===== src/rtl/tetris_pkg.sv =====
// Shared board constants, colour type and fetch-FSM encoding for the cell row scaler.
package tetris_pkg;

    localparam int COLS_DEF = 12;
    localparam int ROWS_DEF = 22;
    localparam int CW_DEF   = 4;

    typedef logic [CW_DEF-1:0] cell_color_t;

    localparam cell_color_t BG_COLOR_DEF   = 4'd0;
    localparam cell_color_t GRID_COLOR_DEF = 4'd15;

    typedef enum logic [1:0] {
        FETCH_IDLE  = 2'd0,
        FETCH_REQ   = 2'd1,
        FETCH_READY = 2'd2
    } fetch_state_t;

    // Index width for a counter over n values, never below one bit.
    function automatic int clog2_min1(input int n);
        return (n > 1) ? $clog2(n) : 1;
    endfunction

endpackage


===== src/rtl/cell_line_buffer.sv =====
// Double buffer for one board row: back half filled by the fetch, front half read by the pixel path.
module cell_line_buffer
    import tetris_pkg::*;
#(
    parameter int COLS = COLS_DEF,
    parameter int CW   = CW_DEF,
    parameter int CLW  = clog2_min1(COLS)
) (
    input  logic                 clk,
    input  logic                 rst_n,
    input  logic                 wr_en,
    input  logic [COLS*CW-1:0]   wr_data,
    input  logic                 load_en,
    input  logic [CLW-1:0]       rd_col,
    output logic [CW-1:0]        rd_color
);

    logic [COLS*CW-1:0] back_r;
    logic [COLS*CW-1:0] front_r;

    // Capture fetched row into the back half; promote it to the front half on a row swap.
    always_ff @(posedge clk or negedge rst_n) begin
        if (!rst_n) begin
            back_r  <= '0;
            front_r <= '0;
        end else begin
            if (wr_en) begin
                back_r <= wr_data;
            end else begin
                back_r <= back_r;
            end
            if (load_en) begin
                front_r <= back_r;
            end else begin
                front_r <= front_r;
            end
        end
    end

    assign rd_color = front_r[rd_col*CW +: CW];

endmodule


===== src/rtl/cell_row_scaler.sv =====
// Upscales a board of colour cells onto a raster: tracks line/pixel position with counters,
// prefetches the next cell row one line ahead and produces one colour per active pixel.
module cell_row_scaler
    import tetris_pkg::*;
#(
    parameter int COLS       = COLS_DEF,
    parameter int ROWS       = ROWS_DEF,
    parameter int SCALE      = 20,
    parameter int CW         = CW_DEF,
    parameter int X_OFF      = 0,
    parameter int Y_OFF      = 1,
    parameter int BG_COLOR   = int'(BG_COLOR_DEF),
    parameter int GRID_COLOR = int'(GRID_COLOR_DEF)
) (
    input  logic                      clk,
    input  logic                      rst_n,
    input  logic                      frame_start,
    input  logic                      line_start,
    input  logic                      pix_valid,
    input  logic                      grid_en,
    output logic                      rd_req,
    output logic [$clog2(ROWS)-1:0]   rd_row,
    input  logic                      rd_ack,
    input  logic [COLS*CW-1:0]        rd_data,
    output logic [CW-1:0]             pix_color,
    output logic                      pix_out_valid,
    output logic                      underrun
);

    localparam int RW       = $clog2(ROWS);
    localparam int CLW      = clog2_min1(COLS);
    localparam int SW       = clog2_min1(SCALE);
    localparam int LINE_MAX = Y_OFF + ROWS * SCALE + 1;
    localparam int LW       = $clog2(LINE_MAX + 1);
    localparam int X_MAX    = X_OFF + COLS * SCALE + 1;
    localparam int XW       = $clog2(X_MAX + 1);

    localparam logic [CW-1:0] BG_C   = CW'(BG_COLOR);
    localparam logic [CW-1:0] GRID_C = CW'(GRID_COLOR);

    // Vertical position of the current line
    logic [LW-1:0]  line_r;
    logic           first_pending_r;
    logic           in_y_r;
    logic [RW-1:0]  row_r;
    logic [SW-1:0]  sub_row_r;

    // Horizontal position of the next pixel
    logic [XW-1:0]  x_r;
    logic           in_x_r;
    logic [CLW-1:0] col_r;
    logic [SW-1:0]  sub_col_r;

    fetch_state_t   state_r;
    fetch_state_t   state_eff_s;

    logic [LW-1:0]  new_line_s;
    logic           y_in_s;
    logic           nin_y_s;
    logic [RW-1:0]  nrow_s;
    logic [SW-1:0]  nsub_row_s;
    logic           swap_s;
    logic           fetch_s;
    logic [RW-1:0]  fetch_row_s;

    logic [XW-1:0]  nx_s;
    logic           nin_x_s;
    logic [CLW-1:0] ncol_s;
    logic [SW-1:0]  nsub_col_s;

    logic           capture_s;
    logic           load_s;
    logic           swap_fail_s;
    logic [CW-1:0]  buf_color_s;
    logic [CW-1:0]  pixel_s;

    // Position of the line announced by line_start and whether it starts or precedes a cell row.
    always_comb begin
        if (frame_start || first_pending_r) begin
            new_line_s = '0;
        end else if (line_r == LW'(LINE_MAX)) begin
            new_line_s = line_r;
        end else begin
            new_line_s = line_r + LW'(1);
        end

        y_in_s      = in_y_r & ~frame_start;
        nin_y_s     = y_in_s;
        nrow_s      = row_r;
        nsub_row_s  = sub_row_r;
        swap_s      = 1'b0;
        fetch_s     = 1'b0;
        fetch_row_s = '0;

        if (new_line_s == LW'(Y_OFF)) begin
            nin_y_s    = 1'b1;
            nrow_s     = '0;
            nsub_row_s = '0;
            swap_s     = 1'b1;
        end else if (y_in_s) begin
            if (sub_row_r == SW'(SCALE - 1)) begin
                if (row_r == RW'(ROWS - 1)) begin
                    nin_y_s = 1'b0;
                end else begin
                    nrow_s     = row_r + RW'(1);
                    nsub_row_s = '0;
                    swap_s     = 1'b1;
                end
            end else begin
                nsub_row_s = sub_row_r + SW'(1);
            end
        end else begin
            nin_y_s = 1'b0;
        end

        // The row needed on the next line is requested one line early.
        if (new_line_s == LW'(Y_OFF - 1)) begin
            fetch_s     = 1'b1;
            fetch_row_s = '0;
        end else if (nin_y_s && (nsub_row_s == SW'(SCALE - 1)) && (nrow_s != RW'(ROWS - 1))) begin
            fetch_s     = 1'b1;
            fetch_row_s = nrow_s + RW'(1);
        end else begin
            fetch_s     = 1'b0;
            fetch_row_s = '0;
        end
    end

    // Line and cell-row counters, restarted by frame_start.
    always_ff @(posedge clk or negedge rst_n) begin
        if (!rst_n) begin
            line_r          <= '0;
            first_pending_r <= 1'b1;
            in_y_r          <= 1'b0;
            row_r           <= '0;
            sub_row_r       <= '0;
        end else if (line_start) begin
            line_r          <= new_line_s;
            first_pending_r <= 1'b0;
            in_y_r          <= nin_y_s;
            row_r           <= nrow_s;
            sub_row_r       <= nsub_row_s;
        end else if (frame_start) begin
            line_r          <= '0;
            first_pending_r <= 1'b1;
            in_y_r          <= 1'b0;
            row_r           <= row_r;
            sub_row_r       <= sub_row_r;
        end else begin
            line_r          <= line_r;
            first_pending_r <= first_pending_r;
            in_y_r          <= in_y_r;
            row_r           <= row_r;
            sub_row_r       <= sub_row_r;
        end
    end

    // Horizontal position after the current pixel strobe.
    always_comb begin
        if (x_r == XW'(X_MAX)) begin
            nx_s = x_r;
        end else begin
            nx_s = x_r + XW'(1);
        end
        nin_x_s    = in_x_r;
        ncol_s     = col_r;
        nsub_col_s = sub_col_r;
        if (nx_s == XW'(X_OFF)) begin
            nin_x_s    = 1'b1;
            ncol_s     = '0;
            nsub_col_s = '0;
        end else if (in_x_r) begin
            if (sub_col_r == SW'(SCALE - 1)) begin
                if (col_r == CLW'(COLS - 1)) begin
                    nin_x_s = 1'b0;
                end else begin
                    ncol_s     = col_r + CLW'(1);
                    nsub_col_s = '0;
                end
            end else begin
                nsub_col_s = sub_col_r + SW'(1);
            end
        end else begin
            nin_x_s = 1'b0;
        end
    end

    // Pixel and cell-column counters, restarted at every line.
    always_ff @(posedge clk or negedge rst_n) begin
        if (!rst_n) begin
            x_r       <= '0;
            in_x_r    <= (X_OFF == 0);
            col_r     <= '0;
            sub_col_r <= '0;
        end else if (line_start) begin
            x_r       <= '0;
            in_x_r    <= (X_OFF == 0);
            col_r     <= '0;
            sub_col_r <= '0;
        end else if (pix_valid) begin
            x_r       <= nx_s;
            in_x_r    <= nin_x_s;
            col_r     <= ncol_s;
            sub_col_r <= nsub_col_s;
        end else begin
            x_r       <= x_r;
            in_x_r    <= in_x_r;
            col_r     <= col_r;
            sub_col_r <= sub_col_r;
        end
    end

    // frame_start acts before anything else, so the FSM behaves as if already idle that cycle.
    always_comb begin
        if (frame_start) begin
            state_eff_s = FETCH_IDLE;
        end else begin
            state_eff_s = state_r;
        end
        capture_s   = (state_eff_s == FETCH_REQ) && rd_ack;
        load_s      = line_start && swap_s && (state_eff_s == FETCH_READY);
        swap_fail_s = line_start && swap_s && (state_eff_s != FETCH_READY);
    end

    // Row fetch FSM with its request outputs and the sticky underrun flag.
    always_ff @(posedge clk or negedge rst_n) begin
        if (!rst_n) begin
            state_r  <= FETCH_IDLE;
            rd_req   <= 1'b0;
            rd_row   <= '0;
            underrun <= 1'b0;
        end else begin
            case (state_eff_s)
                FETCH_IDLE: begin
                    if (line_start && fetch_s) begin
                        state_r <= FETCH_REQ;
                        rd_req  <= 1'b1;
                        rd_row  <= fetch_row_s;
                    end else begin
                        state_r <= FETCH_IDLE;
                        rd_req  <= 1'b0;
                    end
                end
                FETCH_REQ: begin
                    if (rd_ack) begin
                        state_r <= FETCH_READY;
                        rd_req  <= 1'b0;
                    end else begin
                        state_r <= FETCH_REQ;
                        rd_req  <= 1'b1;
                    end
                end
                FETCH_READY: begin
                    rd_req <= 1'b0;
                    if (load_s) begin
                        state_r <= FETCH_IDLE;
                    end else begin
                        state_r <= FETCH_READY;
                    end
                end
                default: begin
                    state_r <= FETCH_IDLE;
                    rd_req  <= 1'b0;
                end
            endcase

            if (frame_start) begin
                underrun <= swap_fail_s;
            end else if (swap_fail_s) begin
                underrun <= 1'b1;
            end else begin
                underrun <= underrun;
            end
        end
    end

    cell_line_buffer #(
        .COLS (COLS),
        .CW   (CW),
        .CLW  (CLW)
    ) u_buf (
        .clk      (clk),
        .rst_n    (rst_n),
        .wr_en    (capture_s),
        .wr_data  (rd_data),
        .load_en  (load_s),
        .rd_col   (col_r),
        .rd_color (buf_color_s)
    );

    // Colour of the pixel being strobed this cycle.
    always_comb begin
        if (!(in_x_r && in_y_r)) begin
            pixel_s = BG_C;
        end else if (grid_en && ((sub_col_r == '0) || (sub_row_r == '0))) begin
            pixel_s = GRID_C;
        end else begin
            pixel_s = buf_color_s;
        end
    end

    // One-cycle output stage; colour holds between strobes.
    always_ff @(posedge clk or negedge rst_n) begin
        if (!rst_n) begin
            pix_color     <= '0;
            pix_out_valid <= 1'b0;
        end else begin
            pix_out_valid <= pix_valid;
            if (pix_valid) begin
                pix_color <= pixel_s;
            end else begin
                pix_color <= pix_color;
            end
        end
    end

endmodule


===== config.mk =====
export PLATFORM = ihp-sg13g2
export DESIGN_NAME = cell_row_scaler
export DESIGN_NICKNAME = d
export VERILOG_FILES = /design/src/rtl/tetris_pkg.sv /design/src/rtl/cell_line_buffer.sv /design/src/rtl/cell_row_scaler.sv
export SDC_FILE = /design/constraint.sdc
export NUM_CORES = 1
export LEC_CHECK = 0
export BUFFER_PORTS_ARGS = -buffer_cell sg13g2_buf_2
export CAP_MARGIN = 5
export CORE_MARGIN = 25
export CORE_UTILIZATION = 50
export CTS_CLUSTER_DIAMETER = 100
export DETAILED_ROUTE_END_ITERATION = 10
export PLACE_DENSITY = 0.71
export SKIP_LAST_GASP = 1
export SLEW_MARGIN = 20
export SYNTH_ARGS = -nofsm -noshare
export SYNTH_HDL_FRONTEND = slang
export SYNTH_SLANG_ARGS = --single-unit

===== constraint.sdc =====
create_clock -name clk -period 1.9 [get_ports clk]
set_clock_uncertainty 0.2 [all_clocks]
set_input_delay 0.19 -clock clk [delete_from_list [all_inputs] [get_ports clk]]
set_output_delay 0.19 -clock clk [all_outputs]
set_load 0.02 [all_outputs]

==> flow_summary.toml, run 1 <==
[synth]
synth_area_mm2 = 0.0126
synth.net_count = 629
syn_avg_cell_area_um2 = 22.0
yosys_register_bits = 148
yosysSeqAreaShare_pct = 57.3
synth_xor_xnor_area_share_pct = 1.49
ys_types = 32
yosys-top-cells-area = "dfrbpq_1 (57%), mux2_1 (14%), mux4_1 (3.6%)"
synthMuxAreaShare_pct = 18.6
synth_comb_area_leader = "multiplexers"
synth_top_area_cell = "dfrbpq_1"
yosys_warnings = 1
synth_compound_area_share_pct = 6.11
yosys.area_share.simple_pct = 11.7
synth_cells = 574
synth_top_area_share_pct = 57.3

[cts]
cts.clk_slew.worst_paths_ns = 0.03
cts_root_buf = "buf_8"
clk_latency_ns = 0.37
cts_buffers = 49
cts_tree = "done"
clockBufferDepth = 3
htree_levels = 5
clock_sinks = 148

[power_and_ir_drop]
ir_drop_mv = 7.67
p_leak_nw = 678
pwr_density_cell_mw_per_mm2 = 598
finalPower_mw = 9.48

[grt]
grt_first_pass_wirelength_um = 34400
grt_max_degree = 17
grt_pass1_vias = 5255
grt.total_usage_pct = 6.56
antenna_found_initial = 0
grt_overflow = 0

[critical_path]
slowest_delay_ns = 0.23
path_delay_family = "simple AND/OR/NAND/NOR gates"
cp.buffers_inverters = 2
path_cells = "and3_2 -> nand4_1 -> a21oi_1 -> a21o_1 -> and4_1 -> buf_4 -> buf_4 -> mux2_1"
crit_arrival_ns = 1.82
crit_path_top_delay_cell = "dfrbpq_1"
critPathMostFrequentCell = "buf_4"
crit_path_start_kind = "register"
criticalPathCategory = "register to register"
crit_fanout = 8
cp-end-kind = "register"
required_ns = 1.95

[status]
violations = "fanout limit"
status = "finished with violations"

[worst_hold_path]
hold_path.class = "register to register"

[placed_design]
io_buffers = 66
gp_congestion = 0.497
hpwl_um = 15700
pre_cts_slack_ns = 0.0811

[final_layout]
fillCellCount = 1117
mostFrequentLayoutCells = "dfrbpq_1 (146), mux2_1 (96), buf_2 (75)"
layout.cells.most_common = "dfrbpq_1"
multi_input_area_mm2 = 0.00480
final_layout_size_suffix_gt1_share_pct = 18.8
synthToLayoutAreaGrowth_pct = 25.3
fin_nets = 834
antenna_cells = 0
register_area_mm2 = 0.00725

[die]
boundaryPins = 67
start_util_pct = 51.5
die_y_um = 209
die_area_mm2 = 0.0437
tapCellCount = 0
core-area_mm2 = 0.0245
fp-row-count = 41
die_w_um = 209

[timing]
drv_fanout = 1
hold_viol_final = 0
worst_pin_slew_ns = 0.312
slew_viol_final = 0
setup_viol = 0
rsz0062_at_grt = "false"
fmaxAchievable_mhz = 562
setup_slack_ns = 0.122
finalCriticalPeriod_ns = 1.78
relSlewSlack_pct = 87.5
finalCritPeriodShare_pct = 93.6
setup_tns_ns = 0

[detailed_routing]
vias_per_cell = 6.21
drt-initial-drc-count = 244
vias = 4900
drt-total-wl_um = 21400
first_pass_iters = 4
final_antenna_net_count = 0
wl_per_cell_um = 27.1
drc_errors = 0

[job]
cap_viol_max_count = 0
==> report_power, final <==
part / switching (mW) / internal, mW
logic: 0.251 / 0.479
clock network: 1.09 / 2.51
registers: 0.211 / 4.93
==> area by class of cell <==
cell class / count / share of cell area (%)
Clock buffer: 49 / 9.49
Clock inverter: 12 / 0.412
Inverter: 13 / 0.447
Multi-Input combinational cell: 372 / 30.3
Sequential cell: 148 / 45.8
Timing Repair Buffer: 195 / 13.6
==> synth_stat cells <==
master,instances
o21ai_1,40
nor4_2,1
mux4_1,12
a21o_1,12
and4_1,1
buf_1,28
mux2_1,96
nand4_1,8
dfrbpq_1,148
buf_4,2
or3_1,2
or3_2,1
nor3_1,10
mux2_2,8
xor2_1,5
nand3_1,22
nand2b_1,9
and2_1,14
nor2_1,39
buf_16,3
buf_2,2
a21oi_1,14
nor2b_1,4
inv_1,13
nand2_1,29
or2_1,5
xnor2_1,8
nand3b_1,8
buf_8,6
and3_1,5
a22oi_1,12
nor4_1,7
==> cell families after synthesis <==
kind of cell / count (synthesis)
AO/OA/AOI/OAI: 78
XOR/XNOR: 13
buffers and inverters: 54
flip-flops: 148
multiplexers: 116
AND/OR/NAND/NOR: 165
==> metrics by stage <==
step,hold slack (ns),cell area (um2),instances,utilization (%)
floorplan,0.0222,12600,574,-
global placement,0.0758,13400,671,54.4
detailed placement,0.0789,13400,671,54.4
CTS,0.0862,15800,786,64.4
global route,0.106,15800,789,64.6
finish,0.0849,15800,789,64.6
==> layer usage <==
layer,track usage (%),vias to the layer above,wire length [um]
Metal2,16.9,2222,11900
Metal5,0,-,0
Metal1,-,2601,-
Metal3,10.1,77,9030
Metal4,0.0590,0,427
==> path summary, 6_finish.rpt <==
path	cells past startpoint	endpoint	slack, ns	from
min in group asynchronous	3	u_buf.front_r[9]	0.34	rst_n
setup / recovery	8	u_buf.front_r[46]	0.12	line_r[2]
max in group asynchronous	6	u_buf.front_r[41]	0.68	rst_n
setup reg to reg	8	u_buf.front_r[46]	0.12	line_r[2]
hold / removal	2	rd_row[0]	0.08	rd_row[0]
hold reg to reg	2	rd_row[0]	0.08	rd_row[0]
==> registers in the layout (all words and copies together) (netlist names) <==
signal           cells
col_r                4
first_pending_r      1
in_x_r               1
in_y_r               1
line_r               9
pix_color            4
pix_out_valid        1
rd_req               1
rd_row               5
row_r                5
state_r              1
sub_col_r            5
sub_row_r            5
u_buf.back_r        48
u_buf.front_r       48
underrun             1
x_r                  8
==> worst reg2reg max path, stage delays in order (launching register included) <==
cell	delay, ns
dfrbpq_1	0.23
and3_2	0.19
nand4_1	0.15
a21oi_1	0.12
a21o_1	0.11
and4_1	0.21
buf_4	0.14
buf_4	0.14
mux2_1	0.17
==> timing repair <==
item	in CTS	in global routing
endpoints found under the setup margin	0	41
hold buffers	54	0
endpoints found under the hold margin	76	0
setup buffers	0	3
resized for setup	0	7
No activity file was read; power rests on OpenSTA's default activity.
==> run 2: changes to the inputs <==
==> constraint.sdc (replaced) <==
create_clock -name clk -period 2.3 [get_ports clk]
set_clock_uncertainty 0.2 [all_clocks]
set_input_delay 0.345 -clock clk [delete_from_list [all_inputs] [get_ports clk]]
set_output_delay 0.345 -clock clk [all_outputs]
set_load 0.02 [all_outputs]
==> flow_summary.toml, run 2 (synthesis results as in run 1) <==
[timing]
hold_viol_final = 0
drv_fanout = 1
setup_viol = 0
setup_tns_ns = 0
relSlewSlack_pct = 86.7
fmaxAchievable_mhz = 483
finalCriticalPeriod_ns = 2.07
slew_viol_final = 0
worst_pin_slew_ns = 0.334
rsz0062_at_grt = "false"
finalCritPeriodShare_pct = 90.0

[grt]
grt_max_degree = 17
busiest_layer = "Metal2"
globalRoutemetal2Util_pct = 16.2
grt.total_usage_pct = 6.44
grt_use_metal3_pct = 10.2
grt_overflow = 0
grt_pass1_vias = 5186
grt_first_pass_wirelength_um = 34000
antenna_found_initial = 0
use_metal4_pct = 0

[die]
fp-row-count = 41
die_y_um = 209
core-area_mm2 = 0.0245
tapCellCount = 0
die_area_mm2 = 0.0437
start_util_pct = 51.5
boundaryPins = 67
die_w_um = 209

[critical_path]
crit_path_top_delay_cell = "dlygate4sd3_1"
cp-end-kind = "register"
crit_path_start_kind = "input port"
critPathLaunch = "frame_start"
required_ns = 2.35
crit_fanout = 8
slowest_delay_ns = 0.36
cp.buffers_inverters = 4
timing.rr.start = "line_r[1]"
criticalPathCategory = "input port to register"
path_delay_family = "buffers and inverters"
crit_arrival_ns = 2.12
path_cells = "dlygate4sd3_1 -> buf_2 -> nor2b_1 -> nand4_1 -> a21oi_1 -> a21o_1 -> and4_1 -> buf_4 -> buf_1 -> mux2_1"

[detailed_routing]
final_antenna_net_count = 0
vias_per_cell = 6.20
drc_errors = 0
wl_metal2_um = 11900
drt-total-wl_um = 21200
wl_metal3_um = 9000
drt-initial-drc-count = 227
first_pass_iters = 4
vias = 4824
metal4_length_um = 270
wl_per_cell_um = 27.2

[placed_design]
gp_congestion = 0.497
io_buffers = 66
hpwl_um = 15300

[cts]
clk_latency_ns = 0.37
cts.clk_slew.worst_paths_ns = 0.03
cts_root_buf = "buf_8"
cts_buffers = 49
postCtsSetupBuffers = 0
htree_levels = 5
cts_tree = "done"
clockBufferDepth = 3
clock_sinks = 148

[power_and_ir_drop]
p_comb_share_pct = 7.5
ir_drop_mv = 4.43
pwr_density_cell_mw_per_mm2 = 499
p_leak_nw = 695
power_switching_mw = 1.26
switching_share_pct = 16.2
p_int_mw = 6.54
p_clk_share_pct = 38.0
power_frac_seq_pct = 54.5

[final_layout]
layout.cells.most_common = "dfrbpq_1"
reg.largest.list = "u_buf.back_r (48), u_buf.front_r (48), line_r (9)"
mostFrequentLayoutCells = "dfrbpq_1 (148), mux2_1 (96), buf_2 (72)"
antenna_cells = 0
utilization_pct = 63.7
final_layout_size_suffix_gt1_share_pct = 17.1
synthToLayoutAreaGrowth_pct = 23.6
fin_nets = 823

[status]
violations = "fanout limit"
status = "finished with violations"

[job]
cap_viol_max_count = 0

[worst_hold_path]
hold_path.class = "input port to asynchronous set/reset pin"
## run 2: cell types whose count changed in the layout (fill, tap and decap cells not counted), sizes merged
| cell | previous run | this run |
|---|---|---|
| buf | 190 | 182 |
| dlygate4sd3 | 54 | 51 |
## run 2: metal layers
layer | vias to the layer above | share of wire, %
Metal5 | - | 0.066
Metal4 | 5 | 1.3
Metal3 | 71 | 42
Metal2 | 2183 | 56
Metal1 | 2565 | -
## run 2: final cells by class
cell class | instances | area, um2
Fill cell | 1100 | 8920
Sequential cell | 148 | 7250
Multi-Input combinational cell | 372 | 4800
Timing Repair Buffer | 184 | 1940
Clock buffer | 49 | 1500
Inverter | 13 | 70.8
Clock inverter | 12 | 65.3
## run 2: final timing paths
check / end / slack [ns] / depth (start not counted)
setup / recovery: u_buf.front_r[46] / 0.23 / 10
hold / removal: u_buf.front_r[37] / 0.03 / 1
setup reg to reg: u_buf.front_r[46] / 0.36 / 8
hold reg to reg: rd_row[1] / 0.09 / 2
max in group asynchronous: u_buf.front_r[20] / 1.25 / 4
min in group clk: first_pending_r / 0.03 / 2
## run 2: power by group through the flow
stage	Clock (mW)	Combinational, mW	Sequential [mW]
after floorplan	0	0.394	4.21
after global placement	0	0.514	4.27
after detailed placement	0	0.529	4.28
after CTS	2.99	0.586	4.26
after global routing	3.12	0.637	4.29
final	2.96	0.587	4.25
## run 2: timing repair
| action | CTS | global route |
|---|---|---|
| gates resized for setup | 0 | 0 |
| hold buffers | 51 | 0 |
| endpoints found under the hold margin | 54 | 0 |
## run 2: through the flow
stage | hold WS (ns) | setup WS [ns] | power [mW] | cells | instance area (um2)
after floorplan | 0.0812 | 0.499 | 4.60 | 574 | 12600
after detailed placement | 0.0827 | 0.256 | 4.81 | 666 | 13200
after global routing | 0.00679 | 0.101 | 8.04 | 778 | 15600
after CTS | 0.00992 | 0.256 | 7.83 | 778 | 15600
after global placement | 0.0751 | 0.351 | 4.79 | 666 | 13200
final | 0.0280 | 0.230 | 7.80 | 778 | 15600
==> run 3: changes to the inputs <==
--- a/config.mk
+++ b/config.mk
@@ -8,10 +8,11 @@
 export BUFFER_PORTS_ARGS = -buffer_cell sg13g2_buf_2
 export CAP_MARGIN = 5
 export CORE_MARGIN = 25
-export CORE_UTILIZATION = 50
+export CORE_UTILIZATION = 59
 export CTS_CLUSTER_DIAMETER = 100
 export DETAILED_ROUTE_END_ITERATION = 10
-export PLACE_DENSITY = 0.71
+export PLACE_DENSITY = 0.82
+export SKIP_CTS_REPAIR_TIMING = 1
 export SKIP_LAST_GASP = 1
 export SLEW_MARGIN = 20
 export SYNTH_ARGS = -nofsm -noshare
==> constraint.sdc (replaced) <==
create_clock -name clk -period 2 [get_ports clk]
set_clock_uncertainty 0.2 [all_clocks]
set_input_delay 0.3 -clock clk [delete_from_list [all_inputs] [get_ports clk]]
set_output_delay 0.3 -clock clk [all_outputs]
set_load 0.02 [all_outputs]
==> flow_summary.toml, run 3 (synthesis results as in run 1) <==
[placed_design]
placed_area_mm2 = 0.0133
io_buffers = 66
gp_congestion = 0.500
hpwl_um = 15600

[die]
fp-row-count = 38
start_util_pct = 60.3
die_w_um = 196
die_area_mm2 = 0.0386
die_y_um = 196
core-area_mm2 = 0.0210
tapCellCount = 0
boundaryPins = 67

[critical_path]
criticalPathCategory = "register to register"
path_cells = "and3_1 -> nand4_1 -> a21oi_2 -> a21o_1 -> and4_2 -> buf_8 -> buf_1 -> mux2_1"
reg2reg_depth = 8
crit_path_end = "u_buf.front_r[33]"
crit_path_start_kind = "register"
cp.buffers_inverters = 2
required_ns = 2.05
timing.rr.start = "line_r[1]"
crit_fanout = 8
worst_r2r_endpoint = "u_buf.front_r[33]"
path_depth = 8
slowest_delay_ns = 0.28
r2r_slack_ns = 0.10
critPathLaunch = "line_r[1]"
cp-end-kind = "register"
crit_arrival_ns = 1.95
path_delay_family = "simple AND/OR/NAND/NOR gates"
crit_path_top_delay_cell = "and4_2"

[power_and_ir_drop]
power_switching_mw = 1.50
p_clk_share_pct = 37.9
p_leak_nw = 481
p_int_mw = 7.52
pwr_density_cell_mw_per_mm2 = 574
power_frac_seq_pct = 54.3
p_comb_share_pct = 7.8
ir_drop_mv = 7.08
switching_share_pct = 16.6

[timing]
whs_ns = -0.00290
fmaxAchievable_mhz = 527
finalCritPeriodShare_pct = 95.0
finalCriticalPeriod_ns = 1.90
relSlewSlack_pct = 86.4
drv_fanout = 1
worst_pin_slew_ns = 0.342
hold_viol_final = 1
setup_viol = 0
slew_viol_final = 0
setup_tns_ns = 0

[worst_hold_path]
hold_path_startpoint = "frame_start"
hold_path.class = "input port to register"

[detailed_routing]
vias = 5146
vias_per_cell = 6.61
drt-initial-drc-count = 341
final_antenna_net_count = 0
wl_per_cell_um = 30.1
drt-total-wl_um = 23400
drc_errors = 0
first_pass_iters = 4

[final_layout]
fillCellCount = 737
fin_nets = 823
synthToLayoutAreaGrowth_pct = 24.2
antenna_cells = 0
reg.largest.list = "u_buf.back_r (48), u_buf.front_r (48), line_r (9)"
mostFrequentLayoutCells = "dfrbpq_1 (148), mux2_1 (96), buf_2 (79)"
final_layout_size_suffix_gt1_share_pct = 18.8
layout.cells.most_common = "dfrbpq_1"
fin_area_mm2 = 0.0157
register_area_mm2 = 0.00725
multi_input_area_mm2 = 0.00481

[cts]
cts_root_buf = "buf_8"
cts_buffers = 49
clock_sinks = 148
clockBufferDepth = 3
cts_tree = "done"
htree_levels = 5
cts.clk_slew.worst_paths_ns = 0.03
clk_latency_ns = 0.37

[grt]
grt_overflow = 0
grt.total_usage_pct = 7.59
grt_first_pass_wirelength_um = 34400
antenna_found_initial = 0
grt_pass1_vias = 5042
grt_max_degree = 17

[status]
status = "finished with violations"
violations = "hold timing, fanout limit"

[job]
cap_viol_max_count = 0
## run 3: worst min path at each step
stage,end,slack (ns),depth (start not counted)
2_1_floorplan,sub_row_r[1],0.08,2
3_3_place_gp,rd_row[4],0.08,2
3_5_place_dp,rd_row[0],0.09,2
4_1_cts,pix_out_valid,-0.16,1
5_1_grt,first_pending_r,0.002,3
6_report,first_pending_r,-0.003,3
## run 3: power by group through the flow
stage / combinational, mW / sequential (mW) / clock [mW]
final: 0.701 / 4.90 / 3.42
after floorplan: 0.453 / 4.84 / 0
after global routing: 0.754 / 4.94 / 3.59
after global placement: 0.591 / 4.91 / 0
after CTS: 0.628 / 4.90 / 3.44
after detailed placement: 0.617 / 4.93 / 0
## run 3: worst reg2reg max path: stages (launching register included)
cell      delay [ns]
dfrbpq_1        0.25
and3_1          0.19
nand4_1         0.19
a21oi_2         0.12
a21o_1          0.11
and4_2          0.28
buf_8           0.12
buf_1           0.12
mux2_1          0.20
## run 3: layer usage
| metal | routed length [um] | share of wire [%] | global-route usage [%] |
|---|---|---|---|
| Metal2 | 13200 | 57 | 20.0 |
| Metal3 | 9070 | 39 | 11.0 |
| Metal4 | 1120 | 4.8 | 0.457 |
| Metal5 | 1 | 0.0043 | 0 |
## run 3: final cells by class
| cell class | count | share of cell area, % |
|---|---|---|
| clock buffers | 49 | 9.57 |
| clock inverters | 12 | 0.416 |
| inverters | 13 | 0.450 |
| multi-input cells | 372 | 30.6 |
| flip-flops and latches | 148 | 46.1 |
| repair buffers | 184 | 12.8 |
## run 3: stage by stage
stage	instances	worst slack [ns]	power (mW)	utilization [%]
after floorplan	574	0.244	5.29	-
after global placement	665	0.150	5.50	63.4
after detailed placement	665	0.0345	5.54	63.4
after CTS	726	-0.0303	8.97	70.9
after global routing	778	-0.00320	9.29	75.0
final	778	0.101	9.02	75.0
